[config.mk]
export PLATFORM = ihp-sg13g2
export DESIGN_NAME = vc_weighted_arbiter
export DESIGN_NICKNAME = d
export VERILOG_FILES = /design/src/rtl/vc_weighted_arbiter.sv
export SDC_FILE = /design/constraint.sdc
export NUM_CORES = 1
export LEC_CHECK = 0
export ABC_AREA = 1
export BUFFER_PORTS_ARGS = -buffer_cell sg13g2_buf_2
export CORE_ASPECT_RATIO = 1.2
export CORE_MARGIN = 20
export CORE_UTILIZATION = 30
export DETAILED_ROUTE_END_ITERATION = 10
export PLACE_DENSITY = 0.5
export SYNTH_ARGS = -nofsm -noshare
export SYNTH_HDL_FRONTEND = slang
export SYNTH_SLANG_ARGS = --single-unit
export TNS_END_PERCENT = 5
[constraint.sdc]
create_clock -name clk -period 1.86 [get_ports clk]
set_input_delay 0.093 -clock clk [delete_from_list [all_inputs] [get_ports clk]]
set_output_delay 0.093 -clock clk [all_outputs]
set_load 0.005 [all_outputs]
[src/rtl/vc_weighted_arbiter.sv]
// Weighted round-robin scheduler between two show-ahead VC FIFOs feeding one
// destination FIFO; the granted head word is registered onto data_out.
module vc_weighted_arbiter #(
  parameter int BITNUMBER = 5,
  parameter int WEIGHT0   = 3,
  parameter int WEIGHT1   = 1
) (
  input  logic                 clk,
  input  logic                 reset,
  input  logic                 vc0_empty,
  input  logic                 vc1_empty,
  input  logic [BITNUMBER-1:0] data_vc0,
  input  logic [BITNUMBER-1:0] data_vc1,
  input  logic                 dest_almost_full,
  output logic                 pop_vc0,
  output logic                 pop_vc1,
  output logic                 valid_out,
  output logic [BITNUMBER-1:0] data_out,
  output logic                 grant_vc,
  output logic [1:0]           state_dbg
);

  typedef enum logic [1:0] {
    IDLE   = 2'd0,
    SERVE0 = 2'd1,
    SERVE1 = 2'd2
  } state_e;

  localparam logic [3:0] W0 = (WEIGHT0 == 0) ? 4'd1 : 4'(WEIGHT0);
  localparam logic [3:0] W1 = (WEIGHT1 == 0) ? 4'd1 : 4'(WEIGHT1);

  state_e               state_q, state_d;
  logic [3:0]           cnt_q, cnt_d;
  logic                 last_q, last_d;
  logic                 valid_q, valid_d;
  logic [BITNUMBER-1:0] data_q, data_d;
  logic                 grant_q, grant_d;
  logic                 elig0, elig1;
  logic                 pop0_c, pop1_c;

  // Handshake: a FIFO head is consumed in the same cycle pop_vcX=1 while its
  // empty=0; the word appears on valid_out/data_out on the following cycle.
  assign elig0 = !vc0_empty && !dest_almost_full;
  assign elig1 = !vc1_empty && !dest_almost_full;

  always_ff @(posedge clk) begin
    if (!reset) begin
      state_q <= IDLE;
      cnt_q   <= 4'd0;
      last_q  <= 1'b1;
      valid_q <= 1'b0;
      data_q  <= '0;
      grant_q <= 1'b0;
    end else begin
      state_q <= state_d;
      cnt_q   <= cnt_d;
      last_q  <= last_d;
      valid_q <= valid_d;
      data_q  <= data_d;
      grant_q <= grant_d;
    end
  end

  // Output decode: which FIFO to pop this cycle (Mealy).
  always_comb begin
    pop0_c = 1'b0;
    pop1_c = 1'b0;
    case (state_q)
      IDLE: begin
        if (last_q) begin
          if (elig0)      pop0_c = 1'b1;
          else if (elig1) pop1_c = 1'b1;
        end else begin
          if (elig1)      pop1_c = 1'b1;
          else if (elig0) pop0_c = 1'b1;
        end
      end
      SERVE0: begin
        if (!dest_almost_full) begin
          if ((cnt_q < W0) && elig0) pop0_c = 1'b1;
          else if (elig1)            pop1_c = 1'b1;
          else if (elig0)            pop0_c = 1'b1;
        end
      end
      SERVE1: begin
        if (!dest_almost_full) begin
          if ((cnt_q < W1) && elig1) pop1_c = 1'b1;
          else if (elig0)            pop0_c = 1'b1;
          else if (elig1)            pop1_c = 1'b1;
        end
      end
      default: ;
    endcase
    pop_vc0 = reset && pop0_c;
    pop_vc1 = reset && pop1_c;
  end

  always_comb begin
    state_d = state_q;
    cnt_d   = cnt_q;
    last_d  = last_q;
    case (state_q)
      IDLE: begin
        if (pop_vc0) begin
          state_d = SERVE0;
          cnt_d   = 4'd1;
          last_d  = 1'b0;
        end else if (pop_vc1) begin
          state_d = SERVE1;
          cnt_d   = 4'd1;
          last_d  = 1'b1;
        end
      end
      SERVE0: begin
        if (pop_vc0) begin
          // Exhausted weight with VC1 idle restarts the burst.
          cnt_d = (cnt_q < W0) ? cnt_q + 4'd1 : 4'd1;
        end else if (pop_vc1) begin
          state_d = SERVE1;
          cnt_d   = 4'd1;
          last_d  = 1'b1;
        end else if (!dest_almost_full) begin
          state_d = IDLE;
          cnt_d   = 4'd0;
        end
      end
      SERVE1: begin
        if (pop_vc1) begin
          cnt_d = (cnt_q < W1) ? cnt_q + 4'd1 : 4'd1;
        end else if (pop_vc0) begin
          state_d = SERVE0;
          cnt_d   = 4'd1;
          last_d  = 1'b0;
        end else if (!dest_almost_full) begin
          state_d = IDLE;
          cnt_d   = 4'd0;
        end
      end
      default: begin
        state_d = IDLE;
        cnt_d   = 4'd0;
      end
    endcase
  end

  always_comb begin
    valid_d = pop_vc0 || pop_vc1;
    data_d  = data_q;
    grant_d = grant_q;
    if (pop_vc0) begin
      data_d  = data_vc0;
      grant_d = 1'b0;
    end else if (pop_vc1) begin
      data_d  = data_vc1;
      grant_d = 1'b1;
    end
  end

  assign valid_out = valid_q;
  assign data_out  = data_q;
  assign grant_vc  = grant_q;
  assign state_dbg = state_q;

endmodule

# == Yosys cells after proc, flatten, opt, wreduce, memory -nomap -nowiden ==
# Cells that the tools add are included.
# totals
output_inout_bits,11
inputBits,15
ff_bits,14
# op_classes
addsub,1
reduce_logical,16
n_bitwise,1
mux,42
eq_ne,6
n_lt_le_gt_ge,2
# op_table
op,n
two-way mux 4 bit,9
two-way mux 1 bit,19
two-way mux 2 bit,7
one-hot mux 4 bit (3 select lines),1
two-way mux 5 bit,2
one-hot mux 1 bit (3 select lines),3
logical AND 1 bit,6
!= test 2 bit (second input constant),3
one-hot mux 2 bit (3 select lines),1
adder 4 x 1 -> 4 bit (second input constant),1
< comparator 4 x 1 -> 1 bit (second input constant),1
< comparator 4 x 2 -> 1 bit (second input constant),1
AND reduction 4 bit,1
logical NOT 1 bit,3
!= test 3 bit (second input constant),1
AND reduction 3 bit,1
nonzero test 3 bit,1
== test 2 x 1 -> 1 bit (second input constant),1
== test 2 bit (second input constant),1
logical NOT 2 bit,1
nonzero test 2 bit,1
OR reduction 2 bit,1
logical OR 1 bit,1
inverter 1 bit,1

# == Longest topological paths before layout ==
# Gate-level depths: netlist of the first run.
# logic_depth
word_depth,11
mapped_depth,12
mapped_depth_nobuf,12

# == Worst setup path before layout of the first run ==
# Ideal clock, no wire load.
# synth_path
kind,reg2reg
startpoint,register cnt_q[0]
endpoint,register data_q[0] (netlist: data_out[0])
setup_ns,0.126
stages_incl_launch_ff,10
n_path_buf,0
slack_ns,0.804
arrival_ns,0.929
period_less_slack_ns,1.056
required_ns,1.734
path_cell_list,dfrbpq_1 nor2_1 nand3_1 nand2_1 nand3_1 nand2_2 nand2_2 inv_4 nand2_2 a21oi_2
# synth_via
elab_chain_len,7
elab_cells_between_ends,18
classes_between,order compare (2); mux (11); reduce/logical (5)
# synth_lines
element,line,text
from (decl),33,"logic [3:0] cnt_q, cnt_d;"
from (signal assigned),56,cnt_q <= cnt_d;
< comparator 4 x 1 -> 1 bit / < comparator 4 x 2 -> 1 bit (equally long branches),"87, 80",
"logical AND 1 bit, on equally long branches","87, 80",
"two-way mux 1 bit, on equally long branches","87, 80",
"two-way mux 1 bit, on equally long branches","86, 79",
one-hot mux 1 bit (3 select lines),68,case (state_q)
"logical AND 1 bit, on equally long branches","94, 95",
two-way mux 5 bit / nonzero test 2 bit (equally long branches),n/a,
to (signal assigned),59,data_q <= data_d;
to (decl),36,"logic [BITNUMBER-1:0] data_q, data_d;"
# Several ways; a longest one is shown, not always the timed one.
# A chain may end at the register's enable or synchronous reset.

# == Final worst setup path of the first run ==
# layout_path
startpoint,register cnt_q[0]
endpoint,register data_q[2] (netlist: data_out[2])
# Same word-level chain as after synthesis.

==> results.txt, run 1 <==
The run finished with clean final reports. The number of max-fanout violations in the final report was 0. The first routing iteration left 47 violations. The run gives 0.00449 ns as the final clock skew. Required time reported for the critical path endpoint: 1.91 ns. Synthesis instantiated 18 different standard cells from the library. The average cell area after synthesis came out at 13.1 sq um.

The first global-routing pass estimated 5.09 mm of wire. The worst hold path belongs to the class input pin to register. The tools report the count of unresolved DRC violations after routing as 0. In this run switching power makes up 24.0% of total power. The number of warnings printed during yosys synthesis was 1; the maximum fanout encountered on the critical timing path was 8. Sequential cell area fraction in the yosys report: 42.0%. The number of setup buffers added after CTS is 0.

The routed length per placed instance is 19.6 um. Count of final hold-check violations: 0. The portion of total power attributed to the clock network is 15.7%. The count of endpoints failing setup in the final report is 0. The normalized max-slew margin is 91.2%. Among the stages of the critical path, the cell type that occurs most often is sg13g2_nand2_2. Leaving out fill and tap cells, the most frequent cell in the layout is sg13g2_nand2_1. The completed layout was analyzed and its total power is 780 uW.

Largest net degree at the start of global routing: 9. The combined global-route utilization of all metal layers is 3.71%, and the total overflow reported by the global router is 0. STA classifies the critical path endpoint as a register.

Critical path arrival: 1.39 ns. The logs give 3 for the number of buffers created by CTS and 859 for the total vias in the final route. The maximum level of the CTS H-tree is 1, and the number of port buffers is 25. The run gives 0 as the number of antenna diodes.

The number of hold-repair buffers added at the cts stage is 0, and the static power due to leakage is 197 nW. Setup repair after global routing left no endpoint under its margin. Slowest cell on the critical path: sg13g2_dfrbpq_1. The top cell types in the final layout, fill and taps aside, are sg13g2_nand2_1, sg13g2_buf_2, sg13g2_nand3_1. The setup path with the least slack is of type register to register. The core region is 5080 sq um.

The area overhead of the layout relative to synthesis is 22.8%. The number of standard cells after synthesis is 125. In the routed layout, each cell is associated on average with a via count of 5.14. The count of nets left with antenna violations once routing finished came out at 0. Counting the fill cells in the layout gives 349. For the number of max-slew violations in the final report, the log shows 0.

The flop and latch count out of synthesis was 14; the total detailed-routing wirelength was 3.28 mm. The run gives 184 as the layout net count. The later pin in the worst-skew pair is clocked with a latency of 0.18 ns. The layout cell share with drive strength beyond 1 was 27.5%. Once detailed placement completed, the half-perimeter wirelength came to 2.79 mm. For the overall die area, the log shows 13,000 sq um. The internal portion of the total power is 593 uW.

The number of global-route vias before repair was 874; the slew at the pin closest to its max-slew limit was 0.220 ns. The power density over cell area was 388 nW/um^2; the chip height was 121 um. The combinational share of power was 23.9%.

The TritonCTS sink count came out at 14. Number of rows created at floorplan: 20. The critical path goes through nor2_1 -> nand3_1 -> nand2_1 -> nand3_1 -> nand2_2 -> buf_1 -> nand2_2 -> inv_4 -> nand2_2 -> a21oi_2. The largest vdd supply drop came out at 0.00385 V. The I/O pin count is 26, and the power spent charging and discharging nets is 187 uW. Post-cts repair resize count: 0. For the starting density of the core, the log shows 32.2%. The root buffer cell chosen for the clock tree is sg13g2_buf_4.

TritonCTS built the clock tree. The maximum clock path buffer count was 2. Clock-pin slew was measured on the worst setup and hold paths at 0.05 ns.

The inserted tap cell count is 0. The largest single stage delay on the critical path is 0.21 ns. The run gives 0 as the initial antenna violation count. The worst setup path is launched from a register. The portion of total power attributed to sequential cells is 60.3%.

Setup total negative slack on the finished layout was measured at 0 ns. The worst path in the final design needs a cycle of 1.34 ns, including I/O delays and setup. The logs give 747 MHz for the fmax and 0.564 for the global placer's final weighted congestion. The die is 107 um wide.

The first detailed-routing pass took 4 iterations. Of the available clock period, the critical path in the final layout requires 72.0%. The post-synthesis instance area was 1630 sq um; the count of maximum capacitance violations was 0.
==> power groups by stage <==
stage	sequential [mW]	clock (mW)	combinational (mW)
2_1_floorplan	0.473	0	0.128
6_report	0.470	0.123	0.187
3_5_place_dp	0.476	0	0.189
5_1_grt	0.473	0.138	0.213
3_3_place_gp	0.476	0	0.191
4_1_cts	0.470	0.131	0.189
==> metrics by stage <==
step	std cells	instance area (sq um)	utilization, %	hold WS, ns	setup WS [ns]
final	167	2010	39.5	0.112	0.521
after CTS	167	2010	39.5	0.106	0.525
after global placement	164	1960	38.6	0.277	0.550
after global routing	167	2010	39.5	0.112	0.345
after detailed placement	164	1960	38.6	0.274	0.538
after floorplan	138	1730	-	0.179	0.804
==> cells in the mapped netlist <==
library cell,number,area share (%)
sg13g2_nor3_1,4,2.2
sg13g2_buf_1,1,0.44
sg13g2_nand2b_1,12,6.7
sg13g2_a21oi_2,5,4.4
sg13g2_nand2_2,8,5.3
sg13g2_inv_4,1,0.67
sg13g2_nand3_1,15,8.3
sg13g2_a22oi_1,1,0.66
sg13g2_inv_1,9,3.0
sg13g2_nor2_1,13,5.8
sg13g2_o21ai_1,3,1.7
sg13g2_dfrbpq_1,14,42
sg13g2_inv_2,1,0.44
sg13g2_a21oi_1,4,2.2
sg13g2_tiehi,1,0.44
sg13g2_nor2b_1,4,2.2
sg13g2_nand2_1,26,12
sg13g2_nor2_2,3,2.0
==> metal layers <==
layer   routed length, um  track usage [%]
Metal4                 30                0
Metal5                  0                0
Metal3               1410             5.53
Metal2               1840             9.83
==> final cells by class <==
type                       count  area [sq um]  share of cell area, %
multi-input combinational     98           867                   43.2
inverter                      11          67.1                   3.35
timing repair buffer          27           241                   12.0
clock buffer                   3          43.5                   2.17
sequential                    14           686                   34.2
tie                           14           102                   5.06
==> worst paths after layout <==
path	startpoint	endpoint	slack, ns	cells after the start
worst min-delay path	reset	last_q	0.11	2
worst min register to register	cnt_q[2]	cnt_q[2]	0.29	2
worst max-delay path	cnt_q[0]	data_out[2]	0.52	10
worst max register to register	cnt_q[0]	data_out[2]	0.52	10
==> sequential cells by signal, indices dropped and copies added (netlist names) <==
signal,cells
valid_out,1
data_out,5
state_dbg,2
grant_vc,1
last_q,1
cnt_q,4
==> cells by family (layout without fill, tap and decap cells) <==
logic type / count (synthesis) / in the layout / share of synthesized area [%]
other cells: 1 / 14 / 0.444
flops: 14 / 14 / 42.0
simple gates: 85 / 85 / 44.1
buf+inv: 12 / 41 / 4.55
compound gates: 13 / 13 / 8.99
==> worst max-delay path, delay by kind of cell (launching register included) <==
| kind | cells | cell delay (ns) |
|---|---|---|
| and+or+nand+nor | 7 | 0.68 |
| buffers and inverters | 2 | 0.25 |
| DFF | 1 | 0.21 |
| AOI/OAI and AO/OA | 1 | 0.07 |
No activity file was read; power rests on OpenSTA's default activity.
==> run 2, diff against run 1 <==
==> constraint.sdc (replaced) <==
create_clock -name clk -period 1.4 [get_ports clk]
set_input_delay 0.07 -clock clk [delete_from_list [all_inputs] [get_ports clk]]
set_output_delay 0.07 -clock clk [all_outputs]
set_load 0.005 [all_outputs]
==> run 2 against run 1 <==
Total power rose by 34%. Largest power group unchanged. Highest routed layer unchanged. Setup slack got worse by 0.34 ns. Fmax up 10%. Critical endpoint is now data_out[0]. Global-route usage is 0.26 points higher. Critical path depth is 2 higher.
==> results.txt, run 2 (synthesis gave the netlist of run 1 again) <==
The run finished with clean final reports. The power density over cell area is 515 nW/um^2 (was 388 nW/um^2), and the number of max-slew violations in the final report is 0 (unchanged). The count of final hold-check violations came out at 0 (unchanged). The routed length per placed instance came out at 19.9 um (was 19.6 um). The logs give 32.2% (unchanged) for the starting density of the core and 13,000 sq um (unchanged) for the overall die area. The static power due to leakage was 197 nW (about the same). The run gives 91.4% (was 91.2%) as the normalized max-slew margin.

The count of maximum capacitance violations was 0 (unchanged). The clock edge transition at the registers on the reported setup and hold paths is 0.05 ns (about the same), and the number of filler cells placed in the layout is 344 (was 349). Initial antenna violation count: 0 (unchanged). The capture endpoint of the worst hold path was last_q (unchanged). The buffer count from post-CTS setup fixing was 0 (unchanged). TritonCTS built the clock tree. Ordered cell list for the critical path: inv_1 -> nand2_1 -> inv_1 -> nand2_1 -> nor2_1 -> nor2_1 -> nand2_2 -> nand2_1 -> nand2_2 -> inv_4 -> nand2_2 -> a21oi_2 (was nor2_1 -> nand3_1 -> nand2_1 -> nand3_1 -> nand2_2 -> buf_1 -> nand2_2 -> inv_4 -> nand2_2 -> a21oi_2).

The run gives 166 (was 164) as the number of cells in the design after placement. The total overflow reported by the global router came out at 0 (unchanged). The chip height came out at 121 um (unchanged).

The tools report the HPWL after detailed placement as 2.82 mm (was 2.79 mm). The launching point of the worst reg2reg path was state_dbg[1] (was cnt_q[0]). The global placer's final weighted congestion is 0.531 (was 0.564), and the hold-critical path depth is 2 (unchanged).

The layout cell share with drive strength beyond 1 is 27.8% (was 27.5%). The number of standard cells in the layout, taps in and fillers out is 169 (was 167). The area overhead of the layout relative to synthesis was 23.9% (was 22.8%); the largest net degree at the start of global routing was 8 (was 9). The run gives 0 (unchanged) as the count of endpoints failing setup in the final report. The slew at the pin closest to its max-slew limit is 0.216 ns (was 0.220 ns). The buffer type at the clock tree root was sg13g2_buf_4 (unchanged). Maximum level of the CTS H-tree: 1 (unchanged).

The tools report the layout net count as 186 (was 184). The slowest cell on the critical path was sg13g2_dfrbpq_1 (unchanged). For the count of unresolved DRC violations after routing, the log shows 0 (unchanged). The tools report the kind of launch point of the worst setup path as a register (unchanged). The number of max-fanout violations in the final report came out at 0 (unchanged). The final critical delay including setup and external delays was 1.22 ns (was 1.34 ns).

The number of nets with antenna violations after routing was 0 (unchanged); the number of port buffers was 25 (unchanged). The number of buffer and inverter instances along the worst setup path is 3 (was 2). The run gives 0.00358 ns (was 0.00449 ns) as the final clock skew.

The inserted tap cell count was 0 (unchanged); the share of the clock period used by the worst path was 86.8% (was 72.0%). The class of the most critical setup path was register to register (unchanged). Hold path startpoint: reset (unchanged).

The capture instance of the worst register-to-register path is data_out[0] (was data_out[2]). The TritonCTS sink count is 14 (unchanged), and the die extent in x is 107 um (unchanged). The count of cells along the worst register-to-register path came out at 12 (was 10).

The I/O pin count came out at 26 (unchanged). The tools report the maximum clock path buffer count as 2 (unchanged). The core area is 5080 sq um (unchanged). Classification of the worst-slack hold path: input pin to register (unchanged).

The critical path arrival was 1.27 ns (was 1.39 ns). The routed via count divided by cell count was 5.11 (was 5.14). The tools report the setup TNS as 0 ns (unchanged).

The number of global-route vias before repair was 939 (was 874). The number of buffers created by CTS was 3 (unchanged). Most frequent cells in the layout: sg13g2_nand2_1, sg13g2_buf_2, sg13g2_nand3_1 (unchanged). The delay contributed by the slowest stage of the critical path came out at 0.22 ns (was 0.21 ns). The clock network latency to the later pin of the worst-skew pair was 0.18 ns (about the same).

The number of antenna diodes was 0 (unchanged); the slack of the worst reg-to-reg path was 0.18 ns (was 0.52 ns). The maximum fanout encountered on the critical timing path was 7 (was 8); the length of the first detailed-routing pass in iterations was 4 (unchanged). For the final design utilization, the log shows 39.9% (was 39.5%).

Category of the worst setup path capture point: a register (unchanged). The total vias in the final route was 863 (was 859); the combined global-route utilization of all metal layers was 3.98% (was 3.71%). The tools report the largest vdd supply drop as 0.00726 V (was 0.00385 V). The run gives 0.124 ns (was 0.538 ns) as the worst setup slack after placement. Setup repair after global routing left no endpoint under its margin. The dominant delay contributor by cell family on the critical path was simple AND/OR/NAND/NOR gates (unchanged).

The run gives 3.37 mm (was 3.28 mm) as the total detailed-routing wirelength. For the number of rows created at floorplan, the log shows 20 (unchanged). The fmax came out at 823 MHz (was 747 MHz). The setup slack of the critical path after layout came out at 0.185 ns (was 0.521 ns). The count of routing violations after the opening detailed-route iteration was 71 (was 47). The required time reported for the critical path endpoint is 1.45 ns (was 1.91 ns).

The number of flip-flops under the largest register name is 5 (unchanged). The global-route wire length before repair came out at 5.49 mm (was 5.09 mm).
run 2: area by class of cell:
cell class                 instances  area (sq um)  area share, %
clock buffer                       3          43.5           2.15
inverter                          11          67.1           3.32
tie                               14           102           5.02
sequential                        14           686           33.9
multi-input combinational         98           871           43.0
timing repair buffer              29           256           12.6
run 2: power by group:
group / internal (mW) / total [mW] / switching, mW
Clock: 0.0792 / 0.163 / 0.0832
Combinational: 0.109 / 0.256 / 0.147
Sequential: 0.602 / 0.624 / 0.0217
run 2: repair_timing:
item,CTS,global route
resized for setup,0,1
hold buffers,0,0
endpoints found under the setup margin,0,5
run 2: per-layer routing:
metal   up-vias  wire length [um]  GRT usage [%]
Metal2      364              1850           10.5
Metal1      487                 -              -
Metal3       12              1460           5.96
Metal5        -                 0              0
Metal4        0                52              0
run 2: through the flow:
stage	hold slack, ns	power [mW]	instance area (sq um)
6_report	0.0971	1.04	2020
5_1_grt	0.0966	1.10	2020
4_1_cts	0.0985	1.05	2020
3_5_place_dp	0.277	0.889	1980
3_3_place_gp	0.274	0.887	1980
2_1_floorplan	0.156	0.799	1730
run 2: how the worst max path moves through the flow:
stage / start / endpoint / cells after the start
after global routing: cnt_q[3] / data_out[1] / 11
after global placement: cnt_q[3] / data_out[0] / 11
after floorplan: cnt_q[0] / data_out[0] / 9
final: state_dbg[1] / data_out[0] / 12
after CTS: cnt_q[3] / data_out[0] / 11
after detailed placement: cnt_q[3] / data_out[1] / 11
run 2: worst reg2reg max path: cells and delay by family (launching register included):
family / cells / stage delay [ns]
AOI/OAI and AO/OA: 1 / 0.06
and+or+nand+nor: 8 / 0.60
buffers and inverters: 3 / 0.23
DFF: 1 / 0.22
==> run 3, diff against run 2 <==
--- a/config.mk
+++ b/config.mk
@@ -5,7 +5,6 @@
 export SDC_FILE = /design/constraint.sdc
 export NUM_CORES = 1
 export LEC_CHECK = 0
-export ABC_AREA = 1
 export BUFFER_PORTS_ARGS = -buffer_cell sg13g2_buf_2
 export CORE_ASPECT_RATIO = 1.2
 export CORE_MARGIN = 20
==> run 3 against run 2 <==
Via count increased by 0.12%. Sequential share of layout area increased by 0.49 points. Die area decreased by 1.2%. Total power decreased by 17%. Highest routed layer unchanged. Largest power group unchanged. Flip-flop and latch count unchanged. Critical path depth decreased by 4. Fmax decreased by 7.0%. First-iteration DRC count increased by 120%. Wire length about the same. Clock power about the same.
==> results.txt, run 3 <==
The run finished with clean final reports. Capture instance of the worst register-to-register path: data_out[1] (was data_out[0]). The launching instance or port of the critical path was cnt_q[3] (was state_dbg[1]).

The run gives 1.37 ns (was 1.27 ns) as the critical path arrival. Most frequent cells in the layout: sg13g2_buf_2, sg13g2_nand2_1, sg13g2_dfrbpq_1, sg13g2_tiehi (was sg13g2_nand2_1, sg13g2_buf_2, sg13g2_nand3_1). The largest area contributor in the synthesized netlist is sg13g2_dfrbpq_1 (unchanged). The layout net count was 178 (was 186); the global-route wire length before repair was 5.54 mm (was 5.49 mm). The count of unresolved DRC violations after routing is 0 (unchanged), and the delay contributed by the slowest stage of the critical path is 0.22 ns (about the same). The tools report the total overflow reported by the global router as 0 (unchanged). The routed length per placed instance came out at 20.9 um (was 19.9 um). Leaving out fill and tap cells, the most frequent cell in the layout is sg13g2_buf_2. Commonest cells post-synth: sg13g2_dfrbpq_1, sg13g2_nand2_1, sg13g2_o21ai_1, sg13g2_nand2b_1, sg13g2_nand3_1 (was sg13g2_nand2_1, sg13g2_nand3_1, sg13g2_dfrbpq_1, sg13g2_nor2_1, sg13g2_nand2b_1). The routed via count divided by cell count works out to 5.37 (was 5.11). Prevailing post-synth register cell: sg13g2_dfrbpq_1 (unchanged).

For the static power due to leakage, the log shows 195 nW (was 197 nW). Buffer type at the clock tree root: sg13g2_buf_4 (unchanged). The final critical delay including setup and external delays came out at 1.31 ns (was 1.22 ns). The post-synthesis instance area is 1600 sq um (was 1630 sq um). The flop and latch count out of synthesis is 14 (unchanged), and the length of the first detailed-routing pass in iterations is 4 (unchanged). The final design utilization is 39.9% (about the same), and the chip height is 120 um (was 121 um). The tools report the number of max-fanout violations in the final report as 0 (unchanged).

The total vias in the final route is 864 (was 863). The tools report the slack of the worst reg-to-reg path as 0.09 ns (was 0.18 ns). The tools report the Metal4 layer wire length in the routed design as 107 um (was 52 um). The instance area after placement was 1910 sq um (was 1980 sq um). Number of warnings printed during yosys synthesis: 1 (unchanged). The logs give 20 (unchanged) for the number of rows created at floorplan and 155 (was 166) for the number of cells in the design after placement.

The setup TNS is 0 ns (unchanged). The maximum fanout encountered on the critical timing path is 8 (was 7), and the count of routing violations after the opening detailed-route iteration is 158 (was 71). The power density over cell area is 431 nW/um^2 (was 515 nW/um^2), and the number of max-slew violations in the final report is 0 (unchanged).

The classification of the worst-slack hold path is input pin to register (unchanged). The global placer's final weighted congestion is 0.453 (was 0.531), and the initial antenna violation count is 0 (unchanged). The number of filler cells placed in the layout is 334 (was 344). The I/O pin count was 26 (unchanged). TritonCTS sink count: 14 (unchanged).

The run gives 0 (unchanged) as the count of endpoints failing setup in the final report. The number of standard cells in the layout, taps in and fillers out is 161 (was 169). The run gives 0 (unchanged) as the count of maximum capacitance violations. The tools report the maximum level of the CTS H-tree as 1 (unchanged). Number of nets with antenna violations after routing: 0 (unchanged). The normalized max-slew margin was 91.9% (was 91.4%); the total detailed-routing wirelength was 3.36 mm (was 3.37 mm). TritonCTS built the clock tree. The largest vdd supply drop is 0.00377 V (was 0.00726 V).

The final clock skew is 0.00337 ns (was 0.00358 ns), and the number of distinct library cells after synthesis is 25 (was 18). The kind of launch point of the worst setup path was a register (unchanged). The area overhead of the layout relative to synthesis is 24.4% (was 23.9%). The number of standard cells after synthesis is 112 (was 125), and the number of antenna diodes is 0 (unchanged). The layout cell share with drive strength beyond 1 is 23.0% (was 27.8%), and the core area is 5010 sq um (was 5080 sq um). The number of port buffers is 25 (unchanged), and the number of global-route vias before repair is 907 (was 939). The number of flip-flops under the largest register name works out to 5 (unchanged). The number of hold-repair buffers added at the cts stage was 0 (unchanged); the Metal3 wire length was 1.33 mm (was 1.46 mm).

For the length of routed wiring on Metal2, the log shows 1.93 mm (was 1.85 mm). The inserted tap cell count was 0 (unchanged). The sequential cell area fraction in the yosys report was 42.8% (was 42.0%). The run gives 32.0% (was 32.2%) as the starting density of the core.

Class of the most critical setup path: register to register (unchanged). Top cells by area, synth: sg13g2_dfrbpq_1, sg13g2_o21ai_1, sg13g2_nand2_1 (was sg13g2_dfrbpq_1, sg13g2_nand2_1, sg13g2_nand3_1). The HPWL after detailed placement is 2.77 mm (was 2.82 mm). Capture point of the critical path: data_out[1] (was data_out[0]). For the overall die area, the log shows 12,800 sq um (was 13,000 sq um). The logs give 3.92% (was 3.98%) for the combined global-route utilization of all metal layers and 765 MHz (was 823 MHz) for the fmax. The maximum clock path buffer count was 2 (unchanged). The average cell area after synthesis works out to 14.3 sq um (was 13.1 sq um). Launching point of the worst reg2reg path: cnt_q[3] (was state_dbg[1]).

The count of cells along the worst register-to-register path was 8 (was 12); the clock edge transition at the registers on the reported setup and hold paths was 0.05 ns (about the same). Setup repair after global routing left no endpoint under its margin. Ordered cell list for the critical path: nor2_2 -> nand4_1 -> a22oi_1 -> buf_4 -> buf_1 -> nand2b_1 -> nand3_1 -> nor2b_1 (was inv_1 -> nand2_1 -> inv_1 -> nand2_1 -> nor2_1 -> nor2_1 -> nand2_2 -> nand2_1 -> nand2_2 -> inv_4 -> nand2_2 -> a21oi_2).

The slowest cell on the critical path was sg13g2_a22oi_1 (was sg13g2_dfrbpq_1). The share of the clock period used by the worst path is 93.3% (was 86.8%). The category of the worst setup path capture point was a register (unchanged).

The portion of synthesized cell area occupied by the leading cell type was 42.8% (was 42.0%); the required time reported for the critical path endpoint was 1.46 ns (was 1.45 ns). The count of final hold-check violations was 0 (unchanged). The die extent in x is 107 um (about the same), and the clock network latency to the later pin of the worst-skew pair is 0.17 ns (was 0.18 ns). The largest net degree at the start of global routing came out at 9 (was 8). The slew at the pin closest to its max-slew limit is 0.204 ns (was 0.216 ns), and the number of buffers created by CTS is 3 (unchanged). Finished layout cell area: 2000 sq um (was 2020 sq um).
## run 3: cell types whose count changed after synthesis, moves of 3 or more
cell / previous run / this run
sg13g2_a21oi_2: 5 / 0
sg13g2_nand3_1: 15 / 8
sg13g2_o21ai_1: 3 / 12
sg13g2_nor2_1: 13 / 7
sg13g2_buf_4: 0 / 3
sg13g2_nand2_1: 26 / 14
sg13g2_inv_1: 9 / 6
sg13g2_a221oi_1: 0 / 3
sg13g2_nand2_2: 8 / 0
## run 3: cells by family after synthesis
| family | synth area share [%] |
|---|---|
| and+or+nand+nor | 32.5 |
| AOI/OAI and AO/OA | 15.0 |
| DFF | 42.8 |
| buffers and inverters | 9.28 |
| other | 0.453 |
## run 3: report_power, final
group	switching (mW)	internal, mW
logic	0.0641	0.0620
registers	0.0109	0.564
clock network	0.0803	0.0791
## run 3: area by class of cell
| type | count | area [sq um] | area share, % |
|---|---|---|---|
| clock buffers | 3 | 43.5 | 2.18 |
| repair buffers | 40 | 352 | 17.6 |
| inverters | 7 | 39.9 | 2.00 |
| flip-flops and latches | 14 | 686 | 34.4 |
| multi-input cells | 83 | 773 | 38.7 |
| tie cells | 14 | 102 | 5.09 |
## run 3: through the flow
| stage | hold WS [ns] | setup slack [ns] | power (mW) |
|---|---|---|---|
| 2_1_floorplan | 0.208 | 0.305 | 0.660 |
| 3_3_place_gp | 0.279 | 0.125 | 0.705 |
| 3_5_place_dp | 0.280 | 0.106 | 0.706 |
| 4_1_cts | 0.0907 | 0.0365 | 0.866 |
| 5_1_grt | 0.106 | 0.0118 | 0.902 |
| 6_report | 0.102 | 0.0934 | 0.860 |
## run 3: critical path, delay by kind of cell (launching register included)
family | cells | cell delay [ns]
flip-flops | 1 | 0.21
buffers and inverters | 2 | 0.25
AO/OA/AOI/OAI | 1 | 0.22
AND/OR/NAND/NOR | 5 | 0.50
## run 3: worst min-delay path by stage
stage / startpoint / end / slack [ns] / depth (start not counted)
CTS: data_vc0[3] / data_out[3] / 0.09 / 3
detailed placement: data_vc0[3] / data_out[3] / 0.28 / 3
floorplan: data_vc0[0] / data_out[0] / 0.21 / 2
finish: data_vc0[3] / data_out[3] / 0.10 / 3
global route: data_vc0[0] / data_out[0] / 0.11 / 3
global placement: data_vc0[3] / data_out[3] / 0.28 / 3
## run 3: what timing repair did
item / in CTS / in global routing
endpoints found under the setup margin: 0 / 6
setup buffers: 0 / 3
gates resized for setup: 0 / 1
## run 3: routing by layer
metal   track usage (%)  vias up  share of wire, %
Metal2             10.8      367                57
Metal5                0        -                 0
Metal1                -      478                 -
Metal4            0.153        0               3.2
Metal3             5.39       19                39
